===== config.mk =====
export PLATFORM = asap7
export DESIGN_NAME = regfile_sb
export DESIGN_NICKNAME = d
export VERILOG_FILES = /design/src/rtl/regfile_sb.sv
export SDC_FILE = /design/constraint.sdc
export NUM_CORES = 2
export LEC_CHECK = 0
export BUFFER_PORTS_ARGS = -buffer_cell BUFx2_ASAP7_75t_R
export CORE_MARGIN = 1
export CORE_UTILIZATION = 30
export CORNER = TC
export CTS_BUF_LIST = BUFx4_ASAP7_75t_R
export DETAILED_ROUTE_END_ITERATION = 8
export HOLD_SLACK_MARGIN = 5.0
export PLACE_DENSITY = 0.57
export SETUP_SLACK_MARGIN = 15.0
export SLEW_MARGIN = 40
export SYNTH_ARGS = -nofsm -noshare
export SYNTH_HDL_FRONTEND = slang
export SYNTH_SLANG_ARGS = --single-unit
export TNS_END_PERCENT = 20

===== constraint.sdc =====
# times in ps, capacitances in fF
create_clock -name clk -period 751 [get_ports clk]
set_input_delay 150.2 -clock clk [delete_from_list [all_inputs] [get_ports clk]]
set_output_delay 150.2 -clock clk [all_outputs]
set_load 0.5 [all_outputs]

===== src/rtl/regfile_sb.sv =====
// Register file with per-register pending (scoreboard) bits, issue handshake and pending count.
// Optional same-cycle write-to-read bypass when REGFILE_BYPASS_EN is defined.
module regfile_sb #(
    parameter int unsigned XLEN  = 32,
    parameter int unsigned NREGS = 32,
    localparam int unsigned AW   = $clog2(NREGS)
) (
    input  logic            clk,
    input  logic            rst,
    input  logic [AW-1:0]   ra1,
    input  logic [AW-1:0]   ra2,
    output logic [XLEN-1:0] rd1,
    output logic [XLEN-1:0] rd2,
    output logic            busy1,
    output logic            busy2,
    input  logic            we,
    input  logic [AW-1:0]   wa,
    input  logic [XLEN-1:0] wd,
    input  logic            iss_valid,
    input  logic [AW-1:0]   iss_rd,
    output logic            iss_ready,
    output logic [AW:0]     pend_cnt
);

    localparam int unsigned CW = AW + 1;

    logic [XLEN-1:0]  regs_q [NREGS];
    logic [NREGS-1:0] pend_q, pend_d;
    logic [CW-1:0]    cnt_q, cnt_d;

    logic wr_en_c, wr_hit_iss_c, iss_acc_c, wr_clr_c;
    logic [XLEN-1:0] stored1_c, stored2_c;

    // Writes to x0 are dropped; a same-cycle writeback frees the issuing register.
    assign wr_en_c      = we & (wa != '0);
    assign wr_hit_iss_c = wr_en_c & (wa == iss_rd);
    assign iss_ready    = iss_valid & (~pend_q[iss_rd] | wr_hit_iss_c);
    assign iss_acc_c    = iss_valid & iss_ready & (iss_rd != '0);
    assign wr_clr_c     = wr_en_c & pend_q[wa];

    always_comb begin
        pend_d = pend_q;
        if (wr_en_c) begin
            pend_d[wa] = 1'b0;
        end
        if (iss_acc_c) begin
            pend_d[iss_rd] = 1'b1;
        end
        cnt_d = cnt_q + CW'(iss_acc_c) - CW'(wr_clr_c);
    end

    always_ff @(posedge clk) begin
        if (!rst) begin
            regs_q <= '{default: '0};
            pend_q <= '0;
            cnt_q  <= '0;
        end else begin
            if (wr_en_c) begin
                regs_q[wa] <= wd;
            end
            pend_q <= pend_d;
            cnt_q  <= cnt_d;
        end
    end

    assign stored1_c = (ra1 == '0) ? '0 : regs_q[ra1];
    assign stored2_c = (ra2 == '0) ? '0 : regs_q[ra2];
    assign pend_cnt  = cnt_q;

`ifdef REGFILE_BYPASS_EN
    logic byp1_c, byp2_c;
    assign byp1_c = wr_en_c & (wa == ra1);
    assign byp2_c = wr_en_c & (wa == ra2);
    assign rd1    = byp1_c ? wd : stored1_c;
    assign rd2    = byp2_c ? wd : stored2_c;
    assign busy1  = pend_q[ra1] & ~byp1_c;
    assign busy2  = pend_q[ra2] & ~byp2_c;
`else
    assign rd1    = stored1_c;
    assign rd2    = stored2_c;
    assign busy1  = pend_q[ra1];
    assign busy2  = pend_q[ra2];
`endif

endmodule


==> metrics <==
outcome finished clean; GR Util All Layers 11.4%; final antenna-violating net count 0; yosys synthesis warning count 1; Mapped Cells 7814; TritonCTS sink count just over 1k; power per standard cell area between 3000 and 4000 nW/um^2; Avg Inst Size Synth approximately 0.12 sq um; Post CTS Setup Buffer Count 0; final cycle utilization of the critical path between 90% and 100%; worst-skew pair later-pin latency 139 ps; clock tree from TritonCTS built; area enclosed by the die boundary 3290 sq um; path class of the lowest-slack min-delay path flip-flop to flip-flop; via/cell ratio approximately 9.7; hpwl dp 18300 um; sequential area share after synthesis 32.6%; largest vdd supply drop roughly 1.2 mV; worst hold path depth 2; diode insertion count for antenna repair 0; final wirelength around 33000 um; data required time at the worst endpoint ~600 ps; total setup violations reported at the end of the flow 0; netlist area before placement roughly 920 sq um; clk root buf BUFx4; sink of the worst hold path pend_q[28]$_SDFF_PN0_; share of synthesized registers carrying an async set or reset 0%; final estimated routing congestion in global placement about 0.58; 1st-iter DRT viols 2194; CP Max Fanout between 70 and 80; fin nets ~7.5k; length of the first detailed-routing pass in iterations 6; number of gates resized after CTS 0; share of layout cells above drive strength 1 around two fifths; final count of hold timing violations 0; setup total negative slack 0 ps; clock-pin slew on the worst setup and hold paths between 15 and 20 ps; number of remaining DRC errors 0; FF-to-FF Start pend_q[19]$_SDFF_PN0_; final number of max-transition violations 0; MaxCap Viol Count 0; area growth from synthesis to layout 3.05%; leakage power slightly above 900 nW; worst reg-to-reg path cell count 13; net count after synthesis just under 8k; height of the die ~57 um; hold-fix buffer count after cts 0; overall power consumption around 3.7 mW; signal arrival time at the worst endpoint approximately 570 ps; largest clock skew in the final design 4.20 ps; cts bufs inserted between 150 and 200; wire length of the first global-routing pass 44800 um; final worst path period need 719 ps; setup repair after global routing missed its margin false; row count approximately 200; maximum clock insertion buffer count 3; Netlist cell types 34; Fmax 1.39 GHz; detail-routed net length per standard cell ~4 um; startpoint of the most critical hold path pend_q[28]$_SDFF_PN0_; transition time at the pin with the least slew margin 242 ps; worst-case headroom to the max-slew limit 24.2%; Buffers on Ports approximately 130; worst setup path class input pin to output pin; minimum setup slack among reg-to-reg paths approximately 250 ps; capturing point of the worst reg2reg path pend_cnt[4]$_SDFF_PN0_; critical path startpoint category input pin; deepest level of the CTS H-tree 4; largest net degree at the start of global routing approximately 150; Die Span X 57.4 um; floorplan core area 3050 sq um; most used flip-flop cell after synthesis DFFHQNx1; number of global-route vias before repair 64.6k; type of destination of the critical path output pin; total grt overflow 0; vias roughly 80k; starting density of the core 30.2%; Ports 129; count of state elements after synthesis 1029
[cell usage after synthesis, types with 2 or more instances]
library cell / instances / area (sq um)
OR4x1: 5 / 0.510
AND3x1: 111 / 9.71
OR3x1: 441 / 38.6
NAND2x1: 1480 / 129
AO32x1: 20 / 2.33
BUFx12f: 2 / 0.525
OAI21x1: 38 / 4.43
XNOR2x2: 11 / 1.76
AND2x2: 84 / 7.35
NAND3x1: 2 / 0.321
BUFx3: 6 / 0.525
INVx1: 634 / 27.7
OA31x2: 8 / 1.75
OAI22x1: 27 / 3.94
AO221x1: 6 / 0.875
DFFHQNx1: 1029 / 300
AND4x1: 8 / 0.816
AO21x1: 687 / 60.1
OR5x1: 3 / 0.350
NOR3x1: 3 / 0.481
AOI211x1: 3 / 0.525
OA211x2: 1983 / 231
OA21x2: 194 / 19.8
BUFx2: 920 / 67.1
AOI21x1: 8 / 0.933
OR2x2: 59 / 5.16
NOR2x1: 35 / 3.06
[critical path, stage by stage]
cell	delay [ps]
BUFx8	31
BUFx24	43
BUFx24	55
OA211x2	60
OR3x1	31
OA211x2	38
OR3x1	29
OA21x2	24
BUFx2	23
[how the worst max path moves through the flow]
| stage | endpoint | startpoint | slack [ps] |
|---|---|---|---|
| after floorplan | rd2[0] | ra2[0] | 172 |
| after global placement | rd2[19] | ra2[0] | 94 |
| after detailed placement | rd1[16] | ra1[1] | 98 |
| after CTS | rd1[16] | ra1[1] | 97 |
| after global routing | rd1[15] | ra1[0] | 46 |
| final | rd1[15] | ra1[0] | 32 |
[power by group]
group | switching, mW | total (mW) | internal, mW | leakage [nW]
clock | 0.639 | 1.34 | 0.702 | 36.7
sequential | 0.0209 | 1.68 | 1.66 | 226
combinational | 0.372 | 0.664 | 0.292 | 642
total | 1.03 | 3.68 | 2.65 | 905
[final cells by class]
| class | instances | area [sq um] |
|---|---|---|
| Tap cell | 614 | 17.9 |
| Clock buffer | 296 | 30.2 |
| Inverter | 634 | 28.0 |
| Multi-Input combinational cell | 5222 | 524 |
| Timing Repair Buffer | 374 | 46.4 |
| Clock inverter | 24 | 1.46 |
| Sequential cell | 1029 | 300 |
| Fill cell | 13990 | 2100 |
[cells in the final DEF, fill, tap and decap left out, types with 76 or more instances in the layout]
master and count:
BUFx3 116, AND2x2 84, BUFx4 297, NAND2x1 1480, BUFx6f 76, OR3x1 441
INVx1 624, AND3x1 111, OA211x2 1983, OA21x2 194, AO21x1 687, DFFHQNx1 1029
BUFx2 120
[layer usage]
layer	global-route usage (%)	vias up	routed length [um]
M7	0	-	0
M6	0	0	5
M5	2.12	8	878
M4	4.37	707	5010
M3	22.6	7196	15300
M2	26.6	44707	11700
M1	-	26921	-
[sequential cells by signal (all words and copies together), names as in the netlist]
name      flops
pend_q       31
pend_cnt      6
regs_q      992
[through the flow]
stage / worst slack, ps / std cells / hold slack [ps] / util, % / area [sq um]
2_1_floorplan: 172 / 7814 / 67.9 / - / 921
3_3_place_gp: 93.7 / 7836 / 69.7 / 29.7 / 906
3_5_place_dp: 98.0 / 7849 / 70.5 / 29.8 / 909
4_1_cts: 97.4 / 8169 / 61.6 / 30.9 / 941
5_1_grt: 46.3 / 8193 / 63.5 / 31.1 / 949
6_report: 32.1 / 8193 / 70.8 / 31.1 / 949
[cell families (layout without fill, tap and decap cells)]
group	Yosys count	count (layout)	share of synthesized area (%)
AO/OA/AOI/OAI	2975	2975	35.4
AND/OR/NAND/NOR	2234	2234	21.3
buffers and inverters	1563	1328	10.4
flip-flops	1029	1029	32.6
XOR/XNOR	12	12	0.209
adder cells (fa/ha/maj)	1	1	0.0222
Note: power is estimated with default switching activity, not from simulation.
